==> src/rtl/fifo_wr_arbiter_if.sv <==
// Write-side bundle shared by the NUM_REQ producers, the FIFO write pins and the arbiter.
// The arbiter takes the slave modport; producers/FIFO side take the master modport.
interface fifo_wr_arbiter_if #(
    parameter int unsigned NUM_REQ = 4,
    parameter int unsigned DATA_W  = 8,
    parameter int unsigned ID_W    = $clog2(NUM_REQ)
);
    logic [NUM_REQ-1:0]        req;
    logic [NUM_REQ*DATA_W-1:0] req_data;
    logic [NUM_REQ-1:0]        gnt;
    logic                      fifo_full;
    logic                      fifo_wr_en;
    logic [DATA_W-1:0]         fifo_din;
    logic [ID_W-1:0]           owner_id;
    logic                      busy;

    modport master (
        output req, req_data, fifo_full,
        input  gnt, fifo_wr_en, fifo_din, owner_id, busy
    );

    modport slave (
        input  req, req_data, fifo_full,
        output gnt, fifo_wr_en, fifo_din, owner_id, busy
    );
endinterface

==> src/rtl/fifo_wr_arbiter.sv <==
// Round-robin burst arbiter for the write side of one synchronous FIFO.
// Optional STALL-cycle counter (stats_clr / stall_cycles) under FIFO_WR_ARB_STATS_EN.
module fifo_wr_arbiter #(
    parameter int unsigned NUM_REQ   = 4,
    parameter int unsigned DATA_W    = 8,
    parameter int unsigned MAX_BURST = 4,
    localparam int unsigned ID_W     = $clog2(NUM_REQ)
) (
    input logic              clk,
    input logic              rst_n,
    fifo_wr_arbiter_if.slave bus
`ifdef FIFO_WR_ARB_STATS_EN
    ,
    input  logic             stats_clr,
    output logic [15:0]      stall_cycles
`endif
);

    typedef enum logic [1:0] {StIdle, StBurst, StStall} state_e;

    localparam logic [3:0]      LastBeat = 4'(MAX_BURST - 1);
    localparam logic [ID_W-1:0] LastReq  = ID_W'(NUM_REQ - 1);

    state_e            state_q, state_d;
    logic [ID_W-1:0]   owner_q, owner_d;
    logic [ID_W-1:0]   rr_last_q, rr_last_d;
    logic [3:0]        burst_cnt_q, burst_cnt_d;

    logic              owner_req;
    logic [DATA_W-1:0] owner_data;
    logic              accept;
    logic [ID_W-1:0]   winner;
    logic              found;
    int unsigned       idx;

    // Owner mux over the packed request/data buses.
    always_comb begin
        owner_req  = 1'b0;
        owner_data = '0;
        for (int unsigned i = 0; i < NUM_REQ; i++) begin
            if (owner_q == ID_W'(i)) begin
                owner_req  = bus.req[i];
                owner_data = bus.req_data[i*DATA_W +: DATA_W];
            end
        end
    end

    // Search starts just after the last owner so every requester gets its turn.
    always_comb begin
        winner = '0;
        found  = 1'b0;
        idx    = 0;
        for (int unsigned k = 1; k <= NUM_REQ; k++) begin
            idx = (32'(rr_last_q) + k) % NUM_REQ;
            if (!found && bus.req[ID_W'(idx)]) begin
                found  = 1'b1;
                winner = ID_W'(idx);
            end
        end
    end

    assign accept = (state_q == StBurst) && owner_req && !bus.fifo_full;

    always_comb begin
        bus.gnt = '0;
        for (int unsigned i = 0; i < NUM_REQ; i++) begin
            bus.gnt[i] = accept && (owner_q == ID_W'(i));
        end
    end

    assign bus.fifo_wr_en = accept;
    assign bus.fifo_din   = (state_q == StIdle) ? '0 : owner_data;
    assign bus.owner_id   = owner_q;
    assign bus.busy       = (state_q != StIdle);

    always_comb begin
        state_d     = state_q;
        owner_d     = owner_q;
        rr_last_d   = rr_last_q;
        burst_cnt_d = burst_cnt_q;
        case (state_q)
            StIdle: begin
                if (|bus.req) begin
                    owner_d     = winner;
                    burst_cnt_d = '0;
                    state_d     = StBurst;
                end
            end
            StBurst: begin
                if (!owner_req) begin
                    state_d   = StIdle;
                    rr_last_d = owner_q;
                end else if (bus.fifo_full) begin
                    state_d = StStall;
                end else begin
                    burst_cnt_d = burst_cnt_q + 4'd1;
                    if (burst_cnt_q == LastBeat) begin
                        state_d   = StIdle;
                        rr_last_d = owner_q;
                    end
                end
            end
            StStall: begin
                if (!owner_req) begin
                    state_d   = StIdle;
                    rr_last_d = owner_q;
                end else if (!bus.fifo_full) begin
                    state_d = StBurst;
                end
            end
            default: state_d = StIdle;
        endcase
    end

    always_ff @(posedge clk or negedge rst_n) begin
        if (!rst_n) begin
            state_q     <= StIdle;
            owner_q     <= '0;
            rr_last_q   <= LastReq;
            burst_cnt_q <= '0;
        end else begin
            state_q     <= state_d;
            owner_q     <= owner_d;
            rr_last_q   <= rr_last_d;
            burst_cnt_q <= burst_cnt_d;
        end
    end

`ifdef FIFO_WR_ARB_STATS_EN
    logic [15:0] stall_cnt_q, stall_cnt_d;

    // Clear wins over increment; the counter saturates instead of wrapping.
    always_comb begin
        stall_cnt_d = stall_cnt_q;
        if (stats_clr) begin
            stall_cnt_d = '0;
        end else if (state_q == StStall && stall_cnt_q != 16'hFFFF) begin
            stall_cnt_d = stall_cnt_q + 16'd1;
        end
    end

    always_ff @(posedge clk or negedge rst_n) begin
        if (!rst_n) begin
            stall_cnt_q <= '0;
        end else begin
            stall_cnt_q <= stall_cnt_d;
        end
    end

    assign stall_cycles = stall_cnt_q;
`endif

endmodule

==> src/flat_wrapper.sv <==
// flat-port wrapper written by rule: the top's interface ports become plain ports
module fifo_wr_arbiter_flat 
#(
    parameter int unsigned NUM_REQ   = 4,
    parameter int unsigned DATA_W    = 8,
    parameter int unsigned MAX_BURST = 4,
    localparam int unsigned ID_W     = $clog2(NUM_REQ)
)
  (clk, rst_n, bus_req, bus_req_data, bus_fifo_full, bus_gnt, bus_fifo_wr_en, bus_fifo_din, bus_owner_id, bus_busy);
  fifo_wr_arbiter_if #(.NUM_REQ(NUM_REQ), .DATA_W(DATA_W)) bus_i ();
  input logic clk;
  input logic rst_n;
  input wire logic [$bits(bus_i.req)-1:0] bus_req;
  input wire logic [$bits(bus_i.req_data)-1:0] bus_req_data;
  input wire logic [$bits(bus_i.fifo_full)-1:0] bus_fifo_full;
  output wire logic [$bits(bus_i.gnt)-1:0] bus_gnt;
  output wire logic [$bits(bus_i.fifo_wr_en)-1:0] bus_fifo_wr_en;
  output wire logic [$bits(bus_i.fifo_din)-1:0] bus_fifo_din;
  output wire logic [$bits(bus_i.owner_id)-1:0] bus_owner_id;
  output wire logic [$bits(bus_i.busy)-1:0] bus_busy;
  assign bus_i.req = bus_req;
  assign bus_i.req_data = bus_req_data;
  assign bus_i.fifo_full = bus_fifo_full;
  assign bus_gnt = bus_i.gnt;
  assign bus_fifo_wr_en = bus_i.fifo_wr_en;
  assign bus_fifo_din = bus_i.fifo_din;
  assign bus_owner_id = bus_i.owner_id;
  assign bus_busy = bus_i.busy;
  fifo_wr_arbiter #(.NUM_REQ(NUM_REQ), .DATA_W(DATA_W), .MAX_BURST(MAX_BURST)) u_core (.clk(clk), .rst_n(rst_n), .bus(bus_i));
endmodule
==> config.mk <==
export PLATFORM = ihp-sg13g2
export DESIGN_NAME = fifo_wr_arbiter_flat
export DESIGN_NICKNAME = d
export VERILOG_FILES = /design/src/rtl/fifo_wr_arbiter_if.sv /design/src/rtl/fifo_wr_arbiter.sv /design/src/flat_wrapper.sv
export SDC_FILE = /design/constraint.sdc
export NUM_CORES = 1
export LEC_CHECK = 0
export CORE_MARGIN = 25
export CORE_UTILIZATION = 36
export DETAILED_ROUTE_END_ITERATION = 16
export DONT_BUFFER_PORTS = 1
export HOLD_SLACK_MARGIN = 0.12
export SKIP_LAST_GASP = 1
export SYNTH_ARGS = -nofsm -noshare
export SYNTH_HDL_FRONTEND = slang
export SYNTH_SLANG_ARGS = --single-unit
export TNS_END_PERCENT = 50
==> constraint.sdc <==
create_clock -name clk -period 1.3 [get_ports clk]
set_clock_uncertainty 0.05 [all_clocks]
set_input_delay 0.195 -clock clk [delete_from_list [all_inputs] [get_ports clk]]
set_output_delay 0.195 -clock clk [all_outputs]
set_load 0.05 [all_outputs]
# ---- Yosys cells after proc, flatten, opt, wreduce, memory -nomap -nowiden
# Index checks and enable logic that the tools add are counted.
dict set report op_classes {
  addsub 5
  magnitude_cmp 4
  n_eq_ne 14
  muxes 40
  n_reduce_logical 23
}
# operator count
set ops {}
lappend ops {{2-to-1 mux 8 bit} 5}
lappend ops {{2-to-1 mux 2 bit} 14}
lappend ops {{< comparator 2 x 3 -> 1 bit, second input constant} 4}
lappend ops {{2-to-1 mux 4 bit} 3}
lappend ops {{2-to-1 mux 1 bit} 11}
lappend ops {{logical AND 1 bit} 9}
lappend ops {{inequality test 3 bit, second input constant} 3}
lappend ops {{binary-select mux 1 bit (select 2 bit)} 4}
lappend ops {{case mux 4 bit (2 select lines)} 1}
lappend ops {{AND reduction 4 bit} 2}
lappend ops {{== test 2 bit, second input constant} 3}
lappend ops {{inequality test 2 bit, second input constant} 3}
lappend ops {{case mux 2 bit (3 select lines)} 1}
lappend ops {{nonzero test 2 bit} 3}
lappend ops {{adder 2 x 1 -> 2 bit, second input constant} 2}
lappend ops {{adder 2 bit, second input constant} 2}
lappend ops {{adder 4 x 1 -> 4 bit, second input constant} 1}
lappend ops {{== test 2 x 1 -> 1 bit, second input constant} 2}
lappend ops {{== test 4 x 2 -> 1 bit, second input constant} 1}
lappend ops {{logical NOT 1 bit} 4}
lappend ops {{logical NOT 2 bit} 2}
lappend ops {{inequality test 4 bit, second input constant} 1}
lappend ops {{case mux 2 bit (2 select lines)} 1}
lappend ops {{OR reduction 4 bit} 1}
lappend ops {{other kinds (3)} 3}
dict set report word_totals {
  register_bits 10
  wordCells 90
}

# ---- Longest topological paths before layout
# Gate-level depths: netlist of run 1.
dict set report depth {
  word_depth 13
  ltp_mapped 7
}

# ---- Worst setup path after synthesis of run 1
# OpenSTA, ideal clock, no wires.
dict set report synth_path {
  path_type {flip-flop to output port}
  start {reg u_core.owner_q[0], in the netlist u_core.bus.owner_id[0]}
  end {out bus_gnt[0]}
  arrival_ns 1.350
  required_ns 1.055
  slack_ns -0.295
  stages_incl_launch_ff 5
  path_buffers 0
  cell_sequence {dfrbpq_1 mux4_1 and2_2 nand2_2 nor3_1}
}
dict set report synth_between {
  elab_chain_cells 8
}
# item line_no
set synth_lines {}
lappend synth_lines {{start, declared} fifo_wr_arbiter.sv:25} ;# logic [ID_W-1:0] owner_q, owner_d;
lappend synth_lines {{start signal, assigned} fifo_wr_arbiter.sv:123} ;# owner_q <= owner_d;
lappend synth_lines {{logical NOT 2 bit} {fifo_wr_arbiter.sv:41, fifo_wr_arbiter.sv:67}}
lappend synth_lines {{2-to-1 mux 1 bit (4 in a row)} fifo_wr_arbiter.sv:41} ;# if (owner_q == ID_W'(i)) begin
lappend synth_lines {{logical AND 1 bit (2 in a row)} fifo_wr_arbiter.sv:62} ;# assign accept = (state_q == StBurst) && owner_req && !bus.fifo_full;
lappend synth_lines {{logical AND 1 bit (*)} fifo_wr_arbiter.sv:67} ;# bus.gnt[i] = accept && (owner_q == ID_W'(i));
lappend synth_lines {{end, declared} flat_wrapper.sv:16} ;# output wire logic [$bits(bus_i.gnt)-1:0] bus_gnt;
# Mark *: on every way between the ends. The rest lies on a longest branch, timed or not.

# ---- Worst setup path after layout of run 1
dict set report layout_path {
  start {reg u_core.owner_q[0], in the netlist u_core.bus.owner_id[0]}
  end {out bus_gnt[3]}
}
dict set report layout_between {
  elab_chain_cells 8
}
# item line_no
set layout_lines {}
lappend layout_lines {{logical NOT 2 bit} fifo_wr_arbiter.sv:41}
lappend layout_lines {{2-to-1 mux 1 bit (4 in a row)} fifo_wr_arbiter.sv:41}
lappend layout_lines {{logical AND 1 bit (2 in a row)} fifo_wr_arbiter.sv:62}
lappend layout_lines {{logical AND 1 bit (*)} fifo_wr_arbiter.sv:67}
# Marked as above.

==> results of run 1 <==
-- registers in the layout (all words and copies together) (netlist names) --
signal / cells
u_core.bus.owner_id: 2
u_core.state_q: 2
u_core.burst_cnt_q: 4
u_core.rr_last_q: 2
-- area by class of cell --
cell class                      instances  share of cell area
Clock buffer                            4              0.0167
Timing Repair Buffer                   27               0.225
Multi-Input combinational cell         67               0.491
Sequential cell                        10               0.239
Inverter                               10              0.0289
-- metrics by stage --
stage | cells | total power, uW | setup slack (ns)
finish | 118 | 2660 | -0.0131
global route | 118 | 2780 | -0.103
CTS | 117 | 2640 | -0.0228
detailed placement | 108 | 2470 | 0.0423
global placement | 108 | 2430 | 0.0513
floorplan | 91 | 1900 | -0.0176
-- path summary, 6_finish.rpt --
kind                            cells past startpoint                                from                                  to  slack (ns)
worst max-delay path                                5  u_core.bus.owner_id[0]$_DFFE_PN0P_                          bus_gnt[3]       -0.01
worst min-delay path                                2                          bus_req[1]  u_core.bus.owner_id[1]$_DFFE_PN0P_        0.18
worst max register to register                      7  u_core.bus.owner_id[0]$_DFFE_PN0P_   u_core.burst_cnt_q[3]$_DFFE_PN0P_        0.04
worst min register to register                      1   u_core.burst_cnt_q[0]$_DFFE_PN0P_   u_core.burst_cnt_q[0]$_DFFE_PN0P_        0.29
max in group asynchronous                           2                               rst_n  u_core.bus.owner_id[1]$_DFFE_PN0P_        0.40
min in group asynchronous                           1                               rst_n       u_core.state_q[0]$_DFFE_PN0P_        0.48
-- power by group --
part           internal, uW  total [uW]  switching [uW]
Sequential              591         700             109
Combinational           952        1840             884
Clock                  54.6         126            70.9
-- metal layers --
| metal | GRT usage | part of all wire | wire [um] | up-vias |
|---|---|---|---|---|
| Metal5 | 0 | 0 | 0 | - |
| Metal4 | 0 | 0.0079 | 35 | 0 |
| Metal3 | 0.0662 | 0.40 | 1750 | 10 |
| Metal2 | 0.117 | 0.60 | 2620 | 365 |
| Metal1 | - | - | - | 410 |
-- placed cells by master, fill, tap and decap left out, types with 2 or more instances in the layout --
cell type	Yosys	final
buf_8	0	14
inv_1	9	9
mux4_1	9	9
buf_1	2	9
dfrbpq_1	10	8
o21ai_1	7	7
mux2_1	7	7
nor2b_2	0	6
nor2b_1	12	6
a22oi_1	6	6
nor3_2	0	4
nand2_1	4	4
nor2_1	3	3
buf_2	1	3
buf_4	1	3
nor3_1	6	2
a21oi_1	2	2
dlygate4sd3_1	0	2
dfrbpq_2	0	2
-- timing repair --
action | 4_1_cts | 5_1_grt
setup buffers | 3 | 0
setup endpoints to repair | 11 | 13
pin swaps | 2 | 2
hold buffers | 2 | 0
resized for setup | 4 | 3
hold endpoints to repair | 11 | 0
-- cells by family (layout without fill, tap and decap cells) --
group                  count (synthesis)  count (layout)  share of synthesized area
buffers and inverters                 14              41                     0.0609
AO/OA/AOI/OAI                         16              16                      0.104
AND/OR/NAND/NOR                       34              34                      0.206
multiplexers                          16              16                      0.303
flip-flops                            10              10                      0.316
XOR/XNOR                               1               1                    0.00937
==> summary.md, run 1 <==
| Metric | Value |
|---|---|
| CP Max Fanout | 5 |
| Max stage delay on crit path | about 0.22 ns |
| P_leak | around 0.13 uW |
| Post-route cell area | just over 2000 um2 |
| CTS sink cnt | 10 |
| Largest cells by area after synthesis | dfrbpq_1 32%, mux4_1 22%, mux2_1 8.2% |
| Worst hold path type | input pin to flip-flop |
| Final Hold Fails | 0 |
| Cell variety after synth | 26 |
| Largest net degree at the start of global routing | 11 |
| Storage cell area | 494 um2 |
| Antenna cells | 0 |
| GRT Residual Overflow | 0 |
| Yosys warns | 1 |
| CP bufs+invs | 1 |
| Vias in the first global route | roughly 830 |
| Top delay family on crit path | simple AND/OR/NAND/NOR gates |
| Post-synthesis sequential area ratio | 0.316 |
| F_max | between 700 and 800 MHz |
| Relative slew margins | 0.881 |
| Vias per std cell | ~6.7 |
| Fillers | roughly 210 |
| Final worst slack | -0.0131 ns |
| Root Driver | buf_2 |
| Top-count cell post-synth | nor2b_1 |
| CP required | ~1.1 ns |
| Die height | around 120 um |
| Worst path cell trace | mux4_1 -> and2_2 -> nand2_2 -> nor3_2 -> buf_8 |
| Num ports | between 50 and 60 |
| Share of cells above drive strength 1 | 0.305 |
| DP Area | between 1500 and 2000 um2 |
| CP Launch Type | flip-flop |
| Yosys top cell area share | 0.316 |
| Post-Syn Nets | between 100 and 150 |
| Post-synth top cells | 12 x nor2b_1, 10 x dfrbpq_1, 9 x inv_1, 9 x mux4_1 |
| Critical path class | flip-flop to primary output |
| Worst path slowest cell | mux4_1 |
| Number of max-cap violations | 0 |
| RSZ-0062 raised after global routing | true |
| Max VDD drop | approximately 5.2 mV |
| Cell count after synthesis | a little over 90 |
| Worst skew pair latency | 0.17 ns |
| Avg Synthesized Cell Area | between 15 and 20 um2 |
| Pins Over Slew Limit | 0 |
| Final number of setup-violating endpoints | 5 |
| Crit. End Element | primary output |
| 1st-iter DRT viols | 52 |
| Vias | just under 800 |
| Area Growth Syn to Fin | 33.5% |
| Total track usage | 0.0444 |
| Synth Register Bits | 10 |
| Least-Margin Pin Slew | around 0.30 ns |
| Failing checks | negative setup slack |
| TritonCTS clock tree | done |
| First-pass GRT wire length | between 6 and 7 mm |
| WL per Instance | 37.4 um |
| Initial core utilization | 0.395 |
| Multi-input logic area | roughly 1000 um2 |
| Clock buffer depth | 2 |
| Outcome | finished, violations left |
| Final core utilization | 0.528 |
| Cell area after synthesis | 1550 um2 |
| CTS buffer count | 3 |
| CP arrival | about 1.1 ns |
| Power Density | between 1000 and 1500 nW/um2 |
| Port bufs | 0 |
| Hold WS | 0.183 ns |
| CORE AREA | 3920 um2 |
| Hpwl dp | roughly 3.7 mm |
| Clock-pin slew on the worst setup and hold paths | ~0.05 ns |
| Routed WL | between 4 and 5 mm |
| Rows | 16 |
| Number of routed nets with antenna violations | 0 |
| CTS HTree Levels | 1 |
| Final net count | between 150 and 200 |
| DRT Pass-1 Iters | 4 |
| Setup TNS | -0.0485 ns |
| Die Wd | around 120 um |
| Final worst path period need | 1.31 ns |
| Synth Flop Type | dfrbpq_1 |
| Post-synth top area cell | dfrbpq_1 |
| N_taps | 0 |
| Max-fanout violation count | 0 |
| Initial antenna violation count | 0 |
| GPL Wtd Cong | about 0.59 |
| Die Footprint | approximately 13000 um2 |
| Number of remaining DRC errors | 0 |
| Final worst-path cycle share | 1.01 |
(Power assumes the default switching activity.)
==> run 2, diff against run 1 <==
--- a/config.mk
+++ b/config.mk
@@ -10,6 +10,7 @@
 export DETAILED_ROUTE_END_ITERATION = 16
 export DONT_BUFFER_PORTS = 1
 export HOLD_SLACK_MARGIN = 0.12
+export SETUP_SLACK_MARGIN = 0.5
 export SKIP_LAST_GASP = 1
 export SYNTH_ARGS = -nofsm -noshare
 export SYNTH_HDL_FRONTEND = slang
==> run 2 against run 1 <==
The run still ends with negative setup slack unresolved. Non-clock buffer count increased by 3. Final area grew 0.26%. Sequential cell count unchanged. Register-to-register slack better by 0.04 ns. Routed wire length fell by 0.29%. Setup slack better by 0.0033 ns. Sequential share of layout area down 0.063 points. First-iteration DRC count rose by 110%. Critical path type unchanged. Critical endpoint is now bus_fifo_wr_en.
==> summary.md, run 2 (synthesized netlist as in run 1, its figures left out) <==
| Metric | Value |
|---|---|
| Outcome | finished, violations left |
| CP required | around 1.1 ns |
| Vias in the first global route | just over 800 |
| Worst skew pair latency | approximately 0.16 ns |
| RSZ-0062 raised after global routing | true |
| Final number of setup-violating endpoints | 1 |
| Clock-pin slew on the worst setup and hold paths | 0.05 ns |
| Failing checks | negative setup slack |
| Number of remaining DRC errors | 0 |
| Final Hold Fails | 0 |
| Top delay family on crit path | buffers and inverters |
| Non-Filler Instances | 121 |
| Vias per std cell | 6.74 |
| Worst path cell trace | mux4_1 -> and2_2 -> nand2_2 -> buf_4 -> inv_4 -> buf_4 |
| N_taps | 0 |
| CP Max Fanout | 6 |
| Die height | between 100 and 150 um |
| Post-route cell area | 2070 um2 |
| 1st-iter DRT viols | 110 |
| GRT Residual Overflow | 0 |
| Final worst-path cycle share | 1.01 |
| CP bufs+invs | 3 |
| First-pass GRT wire length | 6.38 mm |
| Number of routed nets with antenna violations | 0 |
| Switching share of power | 0.401 |
| Critical path class | flip-flop to primary output |
| Routed WL | 4.40 mm |
| Vias | 815 |
| Commonest non-fill, non-tap cell in the layout | buf_1 |
| CTS buffer count | 3 |
| WL per Instance | between 30 and 40 um |
| Top reg by flops | u_core.burst_cnt_q |
| Final worst slack | -0.00979 ns |
| Crit-path most repeated cell | buf_4 |
| CTS HTree Levels | 1 |
| Seq pwr share | 0.257 |
| Final core utilization | 0.529 |
| Root Driver | buf_2 |
| Initial antenna violation count | 0 |
| Most frequent cells in the layout | 14 x buf_1, 13 x buf_8, 9 x inv_1, 9 x mux4_1, 8 x dfrbpq_1 |
| CP arrival | 1.06 ns |
| GPL Wtd Cong | around 0.55 |
| F_max | 763 MHz |
| Worst path slowest cell | mux4_1 |
| Area Growth Syn to Fin | 33.8% |
| Rows | 16 |
| Initial core utilization | 0.395 |
| Antenna cells | 0 |
| Die Footprint | 13400 um2 |
| Hpwl dp | approximately 3.7 mm |
| CP Launch Type | flip-flop |
| Max-fanout violation count | 0 |
| Port bufs | 0 |
| Share of cells above drive strength 1 | 0.298 |
| Storage cell area | between 400 and 500 um2 |
| DRT Pass-1 Iters | 4 |
| Number of max-cap violations | 0 |
| Comb power frac | 0.699 |
| Relative slew margins | 0.882 |
| Multi-input logic area | between 1000 and 1500 um2 |
| DP Area | 1900 um2 |
| P_int | between 1500 and 2000 uW |
| Final net count | around 160 |
| Max reg flops | 4 |
| Worst hold path type | input pin to flip-flop |
| Max VDD drop | approximately 5 mV |
| Clock buffer depth | 2 |
| CORE AREA | a little under 4000 um2 |
| Crit. End Element | primary output |
| Dpl cells | ~110 |
| TritonCTS clock tree | done |
| Least-Margin Pin Slew | around 0.30 ns |
| Final worst path period need | 1.31 ns |
| Clock power share | 0.044 |
| Num ports | 55 |
| Max stage delay on crit path | roughly 0.22 ns |
| P_leak | 0.132 uW |
| CTS sink cnt | 10 |
| Total track usage | 0.0439 |
| Pins Over Slew Limit | 0 |
| Die Wd | 116 um |
| Fillers | 225 |
| Largest net degree at the start of global routing | 11 |
| Psw | 1070 uW |
| Power Density | 1280 nW/um2 |
==> run 2: per-stage QoR <==
step / hold slack [ns] / setup WS, ns / power [uW] / TNS (ns)
floorplan: 0.235 / -0.0159 / 1980 / -0.0638
global placement: 0.247 / 0.104 / 2410 / 0
detailed placement: 0.246 / 0.0653 / 2440 / 0
CTS: 0.189 / -0.0118 / 2670 / -0.0184
global route: 0.194 / -0.0891 / 2790 / -0.512
finish: 0.190 / -0.00979 / 2650 / -0.00979
==> run 2: timing repair <==
| item | in CTS | in global routing |
|---|---|---|
| hold buffers | 2 | 0 |
| cloned | 0 | 0 |
| setup buffers | 8 | 0 |
| resized for setup | 6 | 0 |
| setup endpoints to repair | 26 | 34 |
| hold endpoints to repair | 11 | 0 |
| pin swaps | 3 | 1 |
==> run 2: metal layers <==
metal | wire (um) | GRT usage | part of all wire
Metal2 | 2630 | 0.121 | 0.60
Metal3 | 1690 | 0.0618 | 0.38
Metal4 | 80 | 0 | 0.018
Metal5 | 0 | 0 | 0
==> run 2: cell type report <==
class | instances | area share
multi-input cells | 67 | 0.493
flip-flops and latches | 10 | 0.238
repair buffers | 30 | 0.223
inverters | 10 | 0.0289
clock buffers | 4 | 0.0166
==> run 2: worst paths after layout <==
kind,start,endpoint,slack (ns),depth (start not counted)
max,u_core.bus.owner_id[0]$_DFFE_PN0P_,bus_fifo_wr_en,-0.01,6
min,bus_req[1],u_core.bus.owner_id[1]$_DFFE_PN0P_,0.19,2
max reg2reg,u_core.bus.owner_id[0]$_DFFE_PN0P_,u_core.burst_cnt_q[3]$_DFFE_PN0P_,0.08,7
min reg2reg,u_core.rr_last_q[0]$_DFFE_PN1P_,u_core.rr_last_q[0]$_DFFE_PN1P_,0.30,1
max in group asynchronous,rst_n,u_core.rr_last_q[1]$_DFFE_PN1P_,0.38,2
min in group asynchronous,rst_n,u_core.state_q[0]$_DFFE_PN0P_,0.51,1
==> run 2: power groups by stage <==
stage               Combinational (uW)  Clock (uW)  Sequential, uW
global route                      1960         132             699
CTS                               1870         121             678
finish                            1850         117             683
detailed placement                1740           0             700
floorplan                         1260           0             719
global placement                  1720           0             694
==> run 3, diff against run 2 <==
--- a/config.mk
+++ b/config.mk
@@ -11,6 +11,7 @@
 export DONT_BUFFER_PORTS = 1
 export HOLD_SLACK_MARGIN = 0.12
 export SETUP_SLACK_MARGIN = 0.5
+export SKIP_CTS_REPAIR_TIMING = 1
 export SKIP_LAST_GASP = 1
 export SYNTH_ARGS = -nofsm -noshare
 export SYNTH_HDL_FRONTEND = slang
==> run 3 against run 2 <==
The run ends with max-fanout violations, negative setup slack unresolved. Via count rose by 3.2%. Global-route usage down 0.14 points. Clock power about the same. Critical endpoint is now bus_gnt[3]. Sequential cell count unchanged. Non-clock buffer count is 1 lower. Die area unchanged. Largest cell class unchanged. Largest power group unchanged. Maximum frequency fell by 4.8%.
==> summary.md, run 3 (synthesized netlist as in run 1, its figures left out) <==
| Metric | Value |
|---|---|
| Outcome | finished, violations left |
| Failing checks | max-fanout violations, negative setup slack |
| Clock-pin slew on the worst setup and hold paths | ~0.05 ns |
| Max stage delay on crit path | 0.25 ns |
| Area Growth Syn to Fin | 32.9% |
| Power Density | 1290 nW/um2 |
| Final worst slack | -0.0755 ns |
| Max VDD drop | approximately 5.5 mV |
| F_max | just over 700 MHz |
| WL per Instance | approximately 37 um |
| 1st-iter DRT viols | about 110 |
| CP bufs+invs | 1 |
| GPL Wtd Cong | around 0.55 |
| Vias in the first global route | about 770 |
| Crit. End Element | primary output |
| Vias | around 840 |
| Min-delay src | bus_req[1] |
| Final net count | 160 |
| Routed WL | roughly 4.4 mm |
| Hpwl dp | around 3.7 mm |
| DRT Pass-1 Iters | 4 |
| CTS sink cnt | 10 |
| Pins Over Slew Limit | 0 |
| Metal4 wire length | approximately 96 um |
| DP Area | 1900 um2 |
| First-pass GRT wire length | 6.12 mm |
| Least-Margin Pin Slew | approximately 0.3 ns |
| Post-route cell area | ~2100 um2 |
| Setup TNS | -0.297 ns |
| Share of cells above drive strength 1 | 0.308 |
| Number of remaining DRC errors | 0 |
| Dpl cells | around 110 |
| N_taps | 0 |
| Metal3 routed WL | about 1.7 mm |
| Critical path class | flip-flop to primary output |
| Antenna cells | 0 |
| GRT Residual Overflow | 0 |
| Die Wd | between 100 and 150 um |
| Top reg by flops | u_core.burst_cnt_q |
| Final worst path period need | about 1.4 ns |
| Die height | 116 um |
| P_leak | approximately 0.13 uW |
| Worst path cell trace | mux4_1 -> and2_2 -> nand2_2 -> nor3_2 -> buf_8 |
| Worst r2r src | u_core.bus.owner_id[0]$_DFFE_PN0P_ |
| Initial antenna violation count | 0 |
| Non-Filler Instances | 120 |
| Vias per std cell | ~7 |
| Clock buffer depth | 2 |
| Final number of setup-violating endpoints | 5 |
| Total power | approximately 2600 uW |
| CP Launch Type | flip-flop |
| CP arrival | approximately 1.1 ns |
| CTS HTree Levels | 1 |
| Worst hold path type | input pin to flip-flop |
| Worst skew pair latency | ~0.17 ns |
| TritonCTS clock tree | done |
| Crit. Startpoint | u_core.bus.owner_id[0]$_DFFE_PN0P_ |
| Num ports | 55 |
| Max-fanout violation count | 1 |
| Final worst-path cycle share | 1.06 |
| Number of max-cap violations | 0 |
| RSZ-0062 raised after global routing | true |
| Top delay family on crit path | simple AND/OR/NAND/NOR gates |
| Worst path slowest cell | mux4_1 |
| CTS buffer count | 3 |
| Initial core utilization | 0.395 |
| CP Max Fanout | 6 |
| CP required | approximately 1.1 ns |
| Largest net degree at the start of global routing | 11 |
| Rows | 16 |
| Relative slew margins | 0.882 |
| Most frequent cells in the layout | 12 x buf_1, 12 x buf_8, 9 x inv_1, 9 x mux4_1, 8 x dfrbpq_1 |
| Placement Setup Slack | around 0.065 ns |
| Max reg flops | 4 |
| DRT Metal2 WL | roughly 2.6 mm |
| Final Hold Fails | 0 |
| Die Footprint | between 10000 and 15000 um2 |
| Root Driver | buf_2 |
| Total track usage | 0.0425 |
| CORE AREA | just under 4000 um2 |
| Number of routed nets with antenna violations | 0 |
| Port bufs | 0 |
-- run 3: per-layer routing --
metal | up-vias | global-route usage | part of all wire
Metal5 | - | 0 | 0
Metal4 | 0 | 0 | 0.022
Metal3 | 29 | 0.0618 | 0.39
Metal2 | 398 | 0.114 | 0.59
Metal1 | 414 | - | -
-- run 3: worst register-to-register path, stage delays in order (launching register included) --
cell      delay, ns
dfrbpq_2       0.20
mux4_1         0.25
and2_2         0.14
nand2_2        0.12
buf_4          0.12
inv_4          0.03
nand4_1        0.11
mux2_1         0.16
-- run 3: report_power, final --
group          switching [uW]  total (uW)  internal [uW]
logic                     899        1830            935
clock network            65.4         120           54.5
registers                 105         696            591
-- run 3: path summary, 6_finish.rpt --
path,to,slack (ns),cells after the start
setup / recovery,bus_gnt[3],-0.08,5
setup reg to reg,u_core.burst_cnt_q[3]$_DFFE_PN0P_,0.03,7
hold / removal,u_core.bus.owner_id[1]$_DFFE_PN0P_,0.19,2
max in group asynchronous,u_core.bus.owner_id[1]$_DFFE_PN0P_,0.49,1
hold reg to reg,u_core.burst_cnt_q[0]$_DFFE_PN0P_,0.30,1
min in group asynchronous,u_core.burst_cnt_q[0]$_DFFE_PN0P_,0.68,1
-- run 3: final cells by class --
class / count / area, um2
fillers: 225 / 1860
multi-input cells: 67 / 1020
repair buffers: 29 / 448
inverters: 10 / 59.9
clock buffers: 4 / 34.5
flip-flops and latches: 10 / 494
-- run 3: per-stage QoR --
step                       util  hold WS (ns)
after floorplan               -         0.235
after global placement    0.484         0.247
after detailed placement  0.484         0.246
after CTS                 0.493        0.0703
after global routing      0.525         0.193
final                     0.525         0.188
